==> src/rtl/i2s_pkg.sv <==
// Shared types and helpers for the I2S/TDM receive and transmit paths.
// Frame-position masking, slot/bit decode and channel-index width.
package i2s_pkg;

  localparam int POSN_W = 8;

  typedef logic [POSN_W-1:0] posn_t;

  typedef struct packed {
    posn_t slot;
    posn_t k;
  } posn_dec_t;

  function automatic posn_t posn_mask(
    input posn_t p,
    input int    clocks
  );
    posn_t m;
    m = posn_t'(clocks - 1);
    return p & m;
  endfunction

  function automatic posn_dec_t posn_decode(
    input posn_t p,
    input int    slot_len
  );
    posn_dec_t d;
    d.slot = posn_t'(int'(p) / slot_len);
    d.k    = posn_t'(int'(p) % slot_len);
    return d;
  endfunction

  function automatic int chan_w(input int n);
    return (n > 1) ? $clog2(n) : 1;
  endfunction

endpackage

==> src/rtl/i2s_word_fifo.sv <==
// Synchronous word FIFO with same-cycle push/pop and a held last word.
// Push is taken when not full or when a pop happens in the same cycle.
module i2s_word_fifo #(
  parameter int WIDTH = 32,
  parameter int DEPTH = 8
) (
  input  logic             ck,
  input  logic             rst,
  input  logic             push,
  input  logic [WIDTH-1:0] push_data,
  output logic             full,
  input  logic             pop,
  output logic [WIDTH-1:0] pop_data,
  output logic             empty
);

  localparam int AW = $clog2(DEPTH);
  localparam int PW = AW + 1;

  logic [WIDTH-1:0] mem_q [DEPTH];
  logic [PW-1:0]    wr_q, wr_d;
  logic [PW-1:0]    rd_q, rd_d;
  logic [WIDTH-1:0] last_q, last_d;
  logic [WIDTH-1:0] head;
  logic             do_pop;
  logic             do_push;

  assign empty = (wr_q == rd_q);
  assign full  = (wr_q[AW] != rd_q[AW]) &&
                 (wr_q[AW-1:0] == rd_q[AW-1:0]);

  assign do_pop   = pop && !empty;
  assign do_push  = push && (!full || do_pop);
  assign head     = mem_q[rd_q[AW-1:0]];
  assign pop_data = empty ? last_q : head;

  // next pointers and the word shown once the FIFO drains
  always_comb begin
    wr_d   = wr_q + PW'(do_push);
    rd_d   = rd_q + PW'(do_pop);
    last_d = last_q;
    if (do_pop) last_d = head;
  end

  // pointer and last-word registers
  always_ff @(posedge ck) begin
    if (rst) begin
      wr_q   <= '0;
      rd_q   <= '0;
      last_q <= '0;
    end else begin
      wr_q   <= wr_d;
      rd_q   <= rd_d;
      last_q <= last_d;
    end
  end

  // storage array, written only on an accepted push
  always_ff @(posedge ck) begin
    if (do_push) mem_q[wr_q[AW-1:0]] <= push_data;
  end

endmodule

==> src/rtl/i2s_tdm_rx.sv <==
// Multi-lane I2S/TDM receiver feeding a valid/ready word stream.
// Define I2S_RX_SIGN_EXT_EN to sign-extend words to OUT_BITS.
module i2s_tdm_rx
  import i2s_pkg::*;
#(
  parameter int BITS     = 24,
  parameter int CLOCKS   = 64,
  parameter int CHANNELS = 2,
  parameter int LANES    = 1,
  parameter int DELAY    = 1,
  parameter int OUT_BITS = 32,
  parameter int DEPTH    = 8,
  localparam int CW      = chan_w(LANES * CHANNELS)
) (
  input  logic                ck,
  input  logic                rst,
  input  logic                sample,
  input  logic [POSN_W-1:0]   frame_posn,
  input  logic [LANES-1:0]    sd,
  output logic [OUT_BITS-1:0] out_data,
  output logic [CW-1:0]       out_chan,
  output logic                out_valid,
  input  logic                out_ready,
  output logic                overrun,
  input  logic                clr_overrun
);

  localparam int SLOT   = CLOCKS / CHANNELS;
  localparam int LAST_K = DELAY + BITS - 1;
  localparam int FW     = CW + OUT_BITS;

  posn_t     posn;
  posn_dec_t dec;
  logic      capture;

  logic             synced_q, synced_d;
  logic [BITS-1:0]  shift_q [LANES];
  logic [BITS-1:0]  shift_d [LANES];
  logic [LANES-1:0] pend_q, pend_d;
  posn_t            pslot_q, pslot_d;
  logic             ovr_q, ovr_d;

  logic            push;
  logic            found;
  int              sel;
  logic [BITS-1:0] word;
  posn_t           wslot;
  logic [CW-1:0]   chan;
  logic [FW-1:0]   push_word;
  logic [FW-1:0]   pop_word;
  logic            full;
  logic            empty;
  logic            pop;

  function automatic logic [OUT_BITS-1:0] fmt(
    input logic [BITS-1:0] w
  );
    logic [OUT_BITS-1:0] r;
    r = '0;
    r[BITS-1:0] = w;
`ifdef I2S_RX_SIGN_EXT_EN
    for (int i = BITS; i < OUT_BITS; i++)
      r[i] = w[BITS-1];
`endif
    return r;
  endfunction

  assign posn = posn_mask(frame_posn, CLOCKS);
  assign dec  = posn_decode(posn, SLOT);

  assign capture = sample &&
                   (synced_q || posn == '0) &&
                   (dec.k == posn_t'(LAST_K));

  // frame sync and per-lane shift registers
  always_comb begin
    synced_d = synced_q;
    if (sample && posn == '0) synced_d = 1'b1;
    for (int l = 0; l < LANES; l++) begin
      shift_d[l] = shift_q[l];
      if (sample)
        shift_d[l] = {shift_q[l][BITS-2:0], sd[l]};
    end
  end

  // lane serialiser: lane 0 pushes at capture, the rest drain after
  always_comb begin
    pend_d  = pend_q;
    pslot_d = pslot_q;
    push    = 1'b0;
    found   = 1'b0;
    sel     = 0;
    word    = shift_q[0];
    wslot   = pslot_q;
    if (capture) begin
      push      = 1'b1;
      pend_d    = '1;
      pend_d[0] = 1'b0;
      pslot_d   = dec.slot;
      word      = shift_d[0];
      wslot     = dec.slot;
    end else begin
      for (int l = 0; l < LANES; l++) begin
        if (pend_q[l] && !found) begin
          found = 1'b1;
          sel   = l;
        end
      end
      if (found) begin
        push        = 1'b1;
        pend_d[sel] = 1'b0;
        word        = shift_q[sel];
      end
    end
    chan      = CW'(sel * CHANNELS + int'(wslot));
    push_word = {chan, fmt(word)};
  end

  assign pop = out_ready && !empty;

  // sticky overrun; a clear beats a same-cycle drop
  always_comb begin
    ovr_d = ovr_q;
    if (push && full && !pop) ovr_d = 1'b1;
    if (clr_overrun)          ovr_d = 1'b0;
  end

  // receiver state registers
  always_ff @(posedge ck) begin
    if (rst) begin
      synced_q <= 1'b0;
      pend_q   <= '0;
      pslot_q  <= '0;
      ovr_q    <= 1'b0;
      for (int l = 0; l < LANES; l++)
        shift_q[l] <= '0;
    end else begin
      synced_q <= synced_d;
      pend_q   <= pend_d;
      pslot_q  <= pslot_d;
      ovr_q    <= ovr_d;
      for (int l = 0; l < LANES; l++)
        shift_q[l] <= shift_d[l];
    end
  end

  i2s_word_fifo #(
    .WIDTH (FW),
    .DEPTH (DEPTH)
  ) u_fifo (
    .ck        (ck),
    .rst       (rst),
    .push      (push),
    .push_data (push_word),
    .full      (full),
    .pop       (out_ready),
    .pop_data  (pop_word),
    .empty     (empty)
  );

  assign out_valid = !empty;
  assign out_data  = pop_word[OUT_BITS-1:0];
  assign out_chan  = pop_word[FW-1:OUT_BITS];
  assign overrun   = ovr_q;

endmodule
==> config.mk <==
export PLATFORM = asap7
export DESIGN_NAME = i2s_tdm_rx
export DESIGN_NICKNAME = d
export VERILOG_FILES = /design/src/rtl/i2s_pkg.sv /design/src/rtl/i2s_word_fifo.sv /design/src/rtl/i2s_tdm_rx.sv
export SDC_FILE = /design/constraint.sdc
export NUM_CORES = 1
export LEC_CHECK = 0
export ABC_AREA = 1
export BUFFER_PORTS_ARGS = -buffer_cell BUFx2_ASAP7_75t_R
export CAP_MARGIN = 30
export CORE_UTILIZATION = 25
export CORNER = TC
export CTS_CLUSTER_DIAMETER = 15
export DETAILED_ROUTE_END_ITERATION = 7
export PLACE_DENSITY = 0.4
export SLEW_MARGIN = 20
export SYNTH_ARGS = -nofsm -noshare
export SYNTH_HDL_FRONTEND = slang
export SYNTH_SLANG_ARGS = --single-unit
==> constraint.sdc <==
# times in ps, capacitances in fF
create_clock -name ck -period 390 [get_ports ck]
set_input_delay 39 -clock ck [delete_from_list [all_inputs] [get_ports ck]]
set_output_delay 39 -clock ck [all_outputs]
set_load 2 [all_outputs]
==> results.yml, run 1 <==
status:
  status: "finished with violations"
  violations: "negative setup slack"
power_and_ir_drop:
  seqPwrFrac_pct: 54.3
  vdd_drop_max_uv: 2660
  power_frac_comb_pct: 5.1
  switching_share_pct: 23.3
  p_clk_share_pct: 40.5
  switchingPower_mw: 0.344
  power.density_nw_per_um2: 6560
  p_total_mw: 1.48
  leakage_nw: 231
  internal_power_mw: 1.13
critical_path:
  end_kind: "output port"
  arrival_ps: 361
  critPathTopFamily: "buffers and inverters"
  worst-path-buf-inv: 4
  max_stage_delay_ps: 67
  start_kind: "flip-flop"
  crit_chain: "BUFx12f, INVx11, BUFx10, AO21x1, AO21x1, AO21x1, AND2x2, AOI21x1, BUFx2"
  crit_top_cell: "AO21x1"
  worstPathMaxFanout: 13
  cp_slowest_cell: "DFFHQNx3"
  critPathKind: "reg -> out"
  cp_data_required_time_ps: 351
cts:
  clk_pin_slew_ps: 16
  cts.sinks: 260
  cts-root-buf: "BUFx8"
  numCtsBuffers: 17
  cts_tree: "built"
  ctsHtreeMaxLevel: 1
  clock_path_buffers: 3
  clk_latency_ps: 86
drt:
  highest-signal-layer: "M5"
  wl_m2_um: 2280
  wl_um: 4890
  m4_length_um: 200
  drtPass1Iterations: 4
  vias_per_cell: 7.26
  post_drt_wl_per_cell_um: 2.63
  ant_nets: 0
  drc: 0
  vias: 13500
  m3_length_um: 2350
  drt_iter0_drc: 203
cells_and_area:
  fin_cells: 1855
  final_common_cell: "AO21x1"
  syn2layout_area_growth_pct: 7.35
  diodes: 0
  mostFrequentLayoutCells: "AO21x1 (525), DFFHQNx1 (257), NAND2x1 (207), NAND3x1 (204), AOI21x1 (55)"
  drive_above_1_share_pct: 13.7
  layout.nets: 1593
placed_design:
  place_congestion: 0.513
  dp.cells: 1813
  numPortBuffers: 38
  hpwlAfterDp_um: 2880
global_routing:
  overflow: 0
  grt_pass1_vias: 12500
  grt_use_total_pct: 5.94
  grt_max_degree: 92
  grt_pass1_wl_um: 7220
floorplanning:
  core_area_um2: 836
  die_h_um: 31.0
  start_util_pct: 25.1
  die_w_um: 31.0
  die_area_um2: 960
  io-pin-count: 49
  rows: 107
timing:
  max-slew-margin-rel_pct: 38.6
  fin_ws_ps: -10.3
  skew_ps: 7.57
  hold_violations: 0
  finalSetupViolCount: 25
  min_period_ps: 400
  min_period_over_period_pct: 103
  worst_hold_slack_ps: 7.15
  tightestPinTransition_ps: 197
  fin_tns_setup_ps: -124
  drv_slew: 0
  fmax_mhz: 2500
  rsz0062_at_grt: "yes"
worst_hold_path:
  hold_path_class: "in -> reg"
synthesis:
  synthCells: 1603
  synth_area_leaders: "DFFHQNx1 (36%), AO21x1 (22%), NAND3x1 (16%)"
  yosysUniqueCellTypes: 22
  synth-seq-cells: 260
  yosysTopAreaCell: "DFFHQNx1"
  syn_avg_cell_area_um2: 0.131
  yosysSeqAreaShare_pct: 36.1
  synth.yosys.warnings: 1
  yosysTopAreaCellShare_pct: 36.1
  syn_area_um2: 210
job:
  max_cap_violations: 0
layout make-up:
type / instances / area [um2]
fill: 3705 / 611
multi-input combinational: 1159 / 120
sequential: 260 / 75.9
timing repair buffer: 114 / 14.1
tap: 268 / 7.81
clock buffer: 26 / 5.89
inverter: 19 / 1.05
tie: 8 / 0.350
clock inverter: 1 / 0.117
final timing paths:
kind                            from                 end  slack, ps  cells after the start
hold reg to reg   u_fifo.mem_q[1][5]  u_fifo.mem_q[1][5]         61                      2
hold / removal           clr_overrun             overrun          7                      4
setup reg to reg      u_fifo.rd_q[0]  u_fifo.mem_q[2][6]         24                     10
setup / recovery      u_fifo.rd_q[0]        out_data[16]        -10                      9
cell usage after synthesis:
cell / n
NAND3x1: 204
OA211x2: 2
NAND2x1: 208
BUFx6f: 9
OAI21x1: 31
TIELOx1: 1
BUFx3: 21
BUFx2: 119
NOR2x1: 39
AND2x2: 53
INVx2: 2
BUFx4f: 15
DFFHQNx1: 260
OA21x2: 1
NAND2x2: 1
AOI21x1: 55
AO21x1: 525
AND3x1: 29
NOR2x2: 3
XOR2x2: 5
INVx1: 17
XNOR2x2: 3
worst reg2reg max path: stages, from the launching register on:
cell	delay, ps
DFFHQNx3	73
BUFx12f	27
XOR2x2	33
NOR2x2	17
AOI21x1	17
OAI21x1	28
NOR2x1	20
BUFx6f	25
BUFx10	38
AO21x1	61
NAND2x1	12
power by group through the flow:
stage	Combinational (mW)	Clock [mW]	Sequential (mW)
3_3_place_gp	0.0755	0	0.828
5_1_grt	0.0804	0.637	0.801
6_report	0.0760	0.599	0.803
2_1_floorplan	0.0647	0	0.827
3_5_place_dp	0.0757	0	0.828
4_1_cts	0.0765	0.616	0.803
cells by family (layout without fill, tap and decap cells):
group,Yosys count,in the layout,synth area share [%]
xor+xnor,8,8,0.611
buf+inv,183,160,6.88
other cells,1,8,0.0208
compound gates,614,614,26.8
simple gates,537,537,29.6
flops,260,260,36.1
state kept, by name, summed over array words and instances (netlist names):
register and cells:
u_fifo.rd_q 4, u_fifo.mem_q 200, shift_q 24, pslot_q 1
overrun 1, u_fifo.last_q 25, u_fifo.wr_q 4, synced_q 1
routing by layer:
| layer | vias to the layer above | global-route usage, % |
|---|---|---|
| M7 | - | 0 |
| M6 | 0 | 0 |
| M5 | 0 | 0.765 |
| M4 | 43 | 0.901 |
| M3 | 356 | 12.1 |
| M2 | 7653 | 14.9 |
| M1 | 5424 | - |
what timing repair did:
item                                    in CTS  in global routing
setup buffers                                5                  2
resized for setup                           36                 33
hold buffers                                 3                  0
pin swaps                                    2                 16
endpoints found under the hold margin        3                  0
endpoints found under the setup margin      25                 26
gates cloned                                 4                  2
per-stage QoR:
step | setup WS [ps] | cell area, um2 | util [%]
after global placement | 35.2 | 215 | 25.7
after detailed placement | 32.3 | 215 | 25.7
after floorplan | 58.5 | 210 | -
after global routing | -24.1 | 225 | 27.0
final | -10.3 | 225 | 27.0
after CTS | -15.5 | 224 | 26.7
No activity file was read; power rests on OpenSTA's default activity.
==> run 2, diff against run 1 <==
--- a/config.mk
+++ b/config.mk
@@ -8,11 +8,11 @@
 export ABC_AREA = 1
 export BUFFER_PORTS_ARGS = -buffer_cell BUFx2_ASAP7_75t_R
 export CAP_MARGIN = 30
-export CORE_UTILIZATION = 25
+export CORE_UTILIZATION = 55
 export CORNER = TC
 export CTS_CLUSTER_DIAMETER = 15
 export DETAILED_ROUTE_END_ITERATION = 7
-export PLACE_DENSITY = 0.4
+export PLACE_DENSITY = 0.73
 export SLEW_MARGIN = 20
 export SYNTH_ARGS = -nofsm -noshare
 export SYNTH_HDL_FRONTEND = slang
==> run 2 against run 1 <==
  * The flow still finishes with violations (negative setup slack)
  * Clock power is 12% higher
  * Sequential share of layout area is 0.31 points lower
  * Die area is 52% lower
  * First-iteration DRC count is 61% higher
==> results.yml, run 2 (synthesis results as in run 1) <==
global_routing:
  grt_pass1_wl_um: 6550
  overflow: 0
  grt_use_total_pct: 10.8
  grt_max_degree: 79
  grt_pass1_vias: 12700
power_and_ir_drop:
  vdd_drop_max_uv: 2040
  power_frac_comb_pct: 4.9
  switching_share_pct: 22.2
  p_clk_share_pct: 43.3
  seqPwrFrac_pct: 51.8
  switchingPower_mw: 0.345
  p_total_mw: 1.55
  power.density_nw_per_um2: 6820
  leakage_nw: 241
  internal_power_mw: 1.21
cells_and_area:
  diodes: 0
  fin_area_um2: 227
  drive_above_1_share_pct: 16.5
  layout.nets: 1633
  final_common_cell: "AO21x1"
  mostFrequentLayoutCells: "AO21x1 (525), DFFHQNx1 (257), NAND2x1 (207), NAND3x1 (204), BUFx3 (58)"
  syn2layout_area_growth_pct: 8.33
  post-route-util_pct: 60.0
  largest_reg_flops: 200
floorplanning:
  die_h_um: 21.5
  start_util_pct: 55.4
  rows: 72
  die_area_um2: 464
  core_area_um2: 379
  die_w_um: 21.5
  io-pin-count: 49
drt:
  vias: 14100
  ant_nets: 0
  drc: 0
  vias_per_cell: 7.90
  wl_m2_um: 1610
  drt_iter0_drc: 326
  wl_um: 4280
  drtPass1Iterations: 4
  m3_length_um: 2200
  m4_length_um: 369
  post_drt_wl_per_cell_um: 2.40
cts:
  cts-root-buf: "BUFx4"
  cts_tree: "built"
  clock_path_buffers: 3
  clk_latency_ps: 94
  numCtsBuffers: 34
  clk_pin_slew_ps: 16
  cts.sinks: 260
  ctsHtreeMaxLevel: 2
timing:
  worst_hold_slack_ps: 7.13
  finalSetupViolCount: 25
  tightestPinTransition_ps: 221
  fin_tns_setup_ps: -150
  min_period_over_period_pct: 103
  fmax_mhz: 2490
  hold_violations: 0
  fin_ws_ps: -11.3
  skew_ps: 6.54
  rsz0062_at_grt: "yes"
  max-slew-margin-rel_pct: 30.9
  drv_slew: 0
  min_period_ps: 401
critical_path:
  worstPathMaxFanout: 25
  start_kind: "flip-flop"
  critPathKind: "reg -> out"
  arrival_ps: 362
  end_kind: "output port"
  cp_data_required_time_ps: 351
placed_design:
  place_congestion: 0.562
  hpwlAfterDp_um: 2480
  postPlaceCellArea_um2: 211
  numPortBuffers: 38
job:
  max_cap_violations: 0
status:
  status: "finished with violations"
  violations: "negative setup slack"
worst_hold_path:
  hold_path_class: "in -> reg"
## run 2: cell count changes in the layout (fill, tap and decap cells not counted), sizes merged
cell,previous run,this run
INV,20,21
BUF,140,192
## run 2: path summary, 6_finish.rpt
kind	depth (start not counted)	to	start	slack, ps
max reg2reg	11	u_fifo.wr_q[1]	u_fifo.rd_q[0]	2
min	5	u_fifo.rd_q[0]	out_ready	7
max	8	out_data[6]	u_fifo.rd_q[0]	-11
min reg2reg	2	u_fifo.mem_q[7][18]	u_fifo.mem_q[7][18]	62
## run 2: power groups by stage
stage / clock [mW] / combinational (mW) / sequential (mW)
4_1_cts: 0.676 / 0.0750 / 0.804
3_3_place_gp: 0 / 0.0727 / 0.828
3_5_place_dp: 0 / 0.0733 / 0.828
5_1_grt: 0.702 / 0.0791 / 0.803
6_report: 0.672 / 0.0762 / 0.803
2_1_floorplan: 0 / 0.0647 / 0.827
## run 2: through the flow
step                      cells  setup WS, ps
after floorplan            1610          58.5
after global placement     1693          34.3
after detailed placement   1693          32.1
after CTS                  1770         -8.22
after global routing       1784         -26.7
final                      1784         -11.3
## run 2: final cells by class
type,instances,area (um2)
fill,1866,152
multi-input combinational,1159,120
sequential,260,75.9
timing repair buffer,136,17.4
clock buffer,56,8.11
tap,144,4.20
inverter,19,1.04
tie,8,0.350
clock inverter,1,0.102
timing repair inverter,1,0.0729
## run 2: repair_timing
action / 4_1_cts / 5_1_grt
setup buffers: 9 / 10
endpoints found under the setup margin: 26 / 44
hold endpoints to repair: 5 / 0
gates resized for setup: 70 / 48
pin swaps: 11 / 29
hold buffers: 5 / 0
cloned: 6 / 4
## run 2: layer usage
layer	global-route usage [%]	share of wire, %
M2	25.8	38
M3	23.1	51
M4	1.83	8.6
M5	1.76	2.2
M6	0	0
M7	0	0
## run 2: critical path, stage by stage (launching register included)
cell      delay (ps)
DFFHQNx2          65
BUFx12f           28
BUFx12f           20
XOR2x2            35
NOR2x2            16
BUFx12f           23
AND3x1            29
AOI21x1           14
BUFx3             22
==> run 3, diff against run 2 <==
--- a/config.mk
+++ b/config.mk
@@ -8,11 +8,11 @@
 export ABC_AREA = 1
 export BUFFER_PORTS_ARGS = -buffer_cell BUFx2_ASAP7_75t_R
 export CAP_MARGIN = 30
-export CORE_UTILIZATION = 55
+export CORE_UTILIZATION = 57
 export CORNER = TC
 export CTS_CLUSTER_DIAMETER = 15
 export DETAILED_ROUTE_END_ITERATION = 7
-export PLACE_DENSITY = 0.73
+export PLACE_DENSITY = 0.85
 export SLEW_MARGIN = 20
 export SYNTH_ARGS = -nofsm -noshare
 export SYNTH_HDL_FRONTEND = slang
==> constraint.sdc (replaced) <==
# times in ps, capacitances in fF
create_clock -name ck -period 345 [get_ports ck]
set_input_delay 34.5 -clock ck [delete_from_list [all_inputs] [get_ports ck]]
set_output_delay 34.5 -clock ck [all_outputs]
set_load 2 [all_outputs]
==> run 3 against run 2 <==
  * The flow still finishes with violations (negative setup slack)
  * Clock skew is 0.57 ps higher
  * Flip-flop and latch count is the same
  * Worst hold slack better by 3.5 ps
==> results.yml, run 3 (synthesis results as in run 1) <==
cells_and_area:
  diodes: 0
  mostFrequentLayoutCells: "AO21x1 (525), DFFHQNx1 (258), NAND2x1 (206), NAND3x1 (182), BUFx3 (80)"
  fin_area_um2: 247
  final_common_cell: "AO21x1"
  largest_reg_flops: 200
  syn2layout_area_growth_pct: 17.6
  drive_above_1_share_pct: 21.9
  layout.nets: 1714
drt:
  wl_m2_um: 1600
  drc: 0
  vias: 15800
  post_drt_wl_per_cell_um: 2.86
  drt_iter0_drc: 404
  wl_um: 5320
  drtPass1Iterations: 6
  m3_length_um: 2890
  ant_nets: 0
  highest-signal-layer: "M5"
  vias_per_cell: 8.50
  m4_length_um: 669
critical_path:
  reg2reg_slack_ps: -55
  reg2reg_from: "u_fifo.rd_q[0]"
  critPathTopFamily: "compound AO/OA/AOI/OAI gates"
  worst-path-buf-inv: 3
  worstPathMaxFanout: 13
  start_kind: "flip-flop"
  crit_chain: "BUFx6f, BUFx12f, AO21x1, AO21x1, AO21x1, AND2x4, AOI21x1, BUFx3"
  critPathKind: "reg -> out"
  arrival_ps: 368
  end_kind: "output port"
  cp_slowest_cell: "DFFHQNx2"
  crit_top_cell: "AO21x1"
  r2r_cells: 12
  max_stage_delay_ps: 75
  cp_data_required_time_ps: 311
  r2r-end: "u_fifo.mem_q[3][24]"
placed_design:
  postPlaceCellArea_um2: 213
  numPortBuffers: 38
  hpwlAfterDp_um: 2550
  place_congestion: 0.557
floorplanning:
  die_area_um2: 449
  core_area_um2: 361
  rows: 70
  io-pin-count: 49
  die_w_um: 21.2
  die_h_um: 21.2
  start_util_pct: 58.1
global_routing:
  overflow: 0
  grt_max_degree: 97
  grt_use_total_pct: 10.6
  grt_pass1_wl_um: 6400
  grt_pass1_vias: 13000
timing:
  worst_hold_slack_ps: 10.7
  hold_violations: 0
  fmax_mhz: 2480
  fin_ws_ps: -57.8
  min_period_ps: 403
  drv_slew: 0
  rsz0062_at_grt: "yes"
  min_period_over_period_pct: 117
  skew_ps: 7.11
  finalSetupViolCount: 230
  tightestPinTransition_ps: 221
  max-slew-margin-rel_pct: 31.0
cts:
  ctsHtreeMaxLevel: 2
  clk_pin_slew_ps: 14
  cts_tree: "built"
  numCtsBuffers: 34
  cts.sinks: 260
  clk_latency_ps: 94
  clock_path_buffers: 3
  cts-root-buf: "BUFx4"
power_and_ir_drop:
  p_clk_share_pct: 43.4
  leakage_nw: 291
  power.density_nw_per_um2: 7150
  seqPwrFrac_pct: 51.4
  switchingPower_mw: 0.396
  vdd_drop_max_uv: 2870
  power_frac_comb_pct: 5.2
  switching_share_pct: 22.4
  internal_power_mw: 1.37
worst_hold_path:
  hold_end: "u_fifo.last_q[32]"
  hold_path_class: "in -> reg"
  hp-start: "out_ready"
  hold_depth: 5
status:
  violations: "negative setup slack"
  status: "finished with violations"
job:
  max_cap_violations: 0
[run 3: power groups by stage]
stage	clock network, mW	registers [mW]	logic [mW]
finish	0.767	0.908	0.0915
detailed placement	0	0.936	0.0825
global route	0.792	0.908	0.0944
global placement	0	0.935	0.0817
CTS	0.758	0.909	0.0844
floorplan	0	0.935	0.0731
[run 3: final cells by class]
class                      instances  area [um2]
timing repair inverter             1      0.0875
timing repair buffer             217        33.5
clock inverter                     1      0.0729
fill                            1282         114
multi-input combinational       1159         124
clock buffer                      57        8.19
inverter                          19        1.06
sequential                       260        75.8
tie                                8       0.350
tap                              140        4.08
[run 3: worst register-to-register path: stages, from the launching register on]
cell and delay (ps):
DFFHQNx2 75, BUFx3 29, XOR2x2 29, NOR2x2 24
BUFx3 26, AOI21x1 15, OAI21x1 33, NOR2x2 34
BUFx6f 32, BUFx6f 28, BUFx16f 23, AO21x1 25
NAND2x1 13
[run 3: layer usage]
| metal | vias up | global-route usage [%] |
|---|---|---|
| M7 | - | 0 |
| M6 | 0 | 0 |
| M5 | 0 | 1.66 |
| M4 | 169 | 1.76 |
| M3 | 1352 | 23.6 |
| M2 | 8643 | 23.9 |
| M1 | 5661 | - |
[run 3: what timing repair did]
action                                  CTS  global route
setup buffers                             6            42
gates cloned                              2            49
hold buffers                              5             0
pin swaps                                33            87
hold endpoints to repair                  5             0
resized for setup                        63           207
endpoints found under the setup margin   26           157
[run 3: through the flow]
stage / util, % / setup TNS [ps] / std cells / total power, mW / worst slack [ps]
2_1_floorplan: - / 0 / 1610 / 1.01 / 13.5
3_3_place_gp: 59.0 / 0 / 1701 / 1.02 / 19.0
3_5_place_dp: 59.0 / 0 / 1701 / 1.02 / 16.0
4_1_cts: 62.2 / -1092 / 1772 / 1.75 / -48.3
5_1_grt: 68.4 / -11102 / 1862 / 1.79 / -68.3
6_report: 68.4 / -9730 / 1862 / 1.77 / -57.8
[run 3: how the worst max path moves through the flow]
stage                         from             endpoint  slack [ps]  cells after the start
floorplan           u_fifo.wr_q[0]  u_fifo.mem_q[6][15]          14                     10
global route        u_fifo.rd_q[0]         out_data[14]         -68                      9
detailed placement  u_fifo.wr_q[3]  u_fifo.mem_q[2][12]          16                      9
finish              u_fifo.rd_q[0]          out_data[3]         -58                      8
CTS                 u_fifo.rd_q[0]         out_data[10]         -48                      8
global placement    u_fifo.wr_q[3]   u_fifo.mem_q[4][5]          19                      9
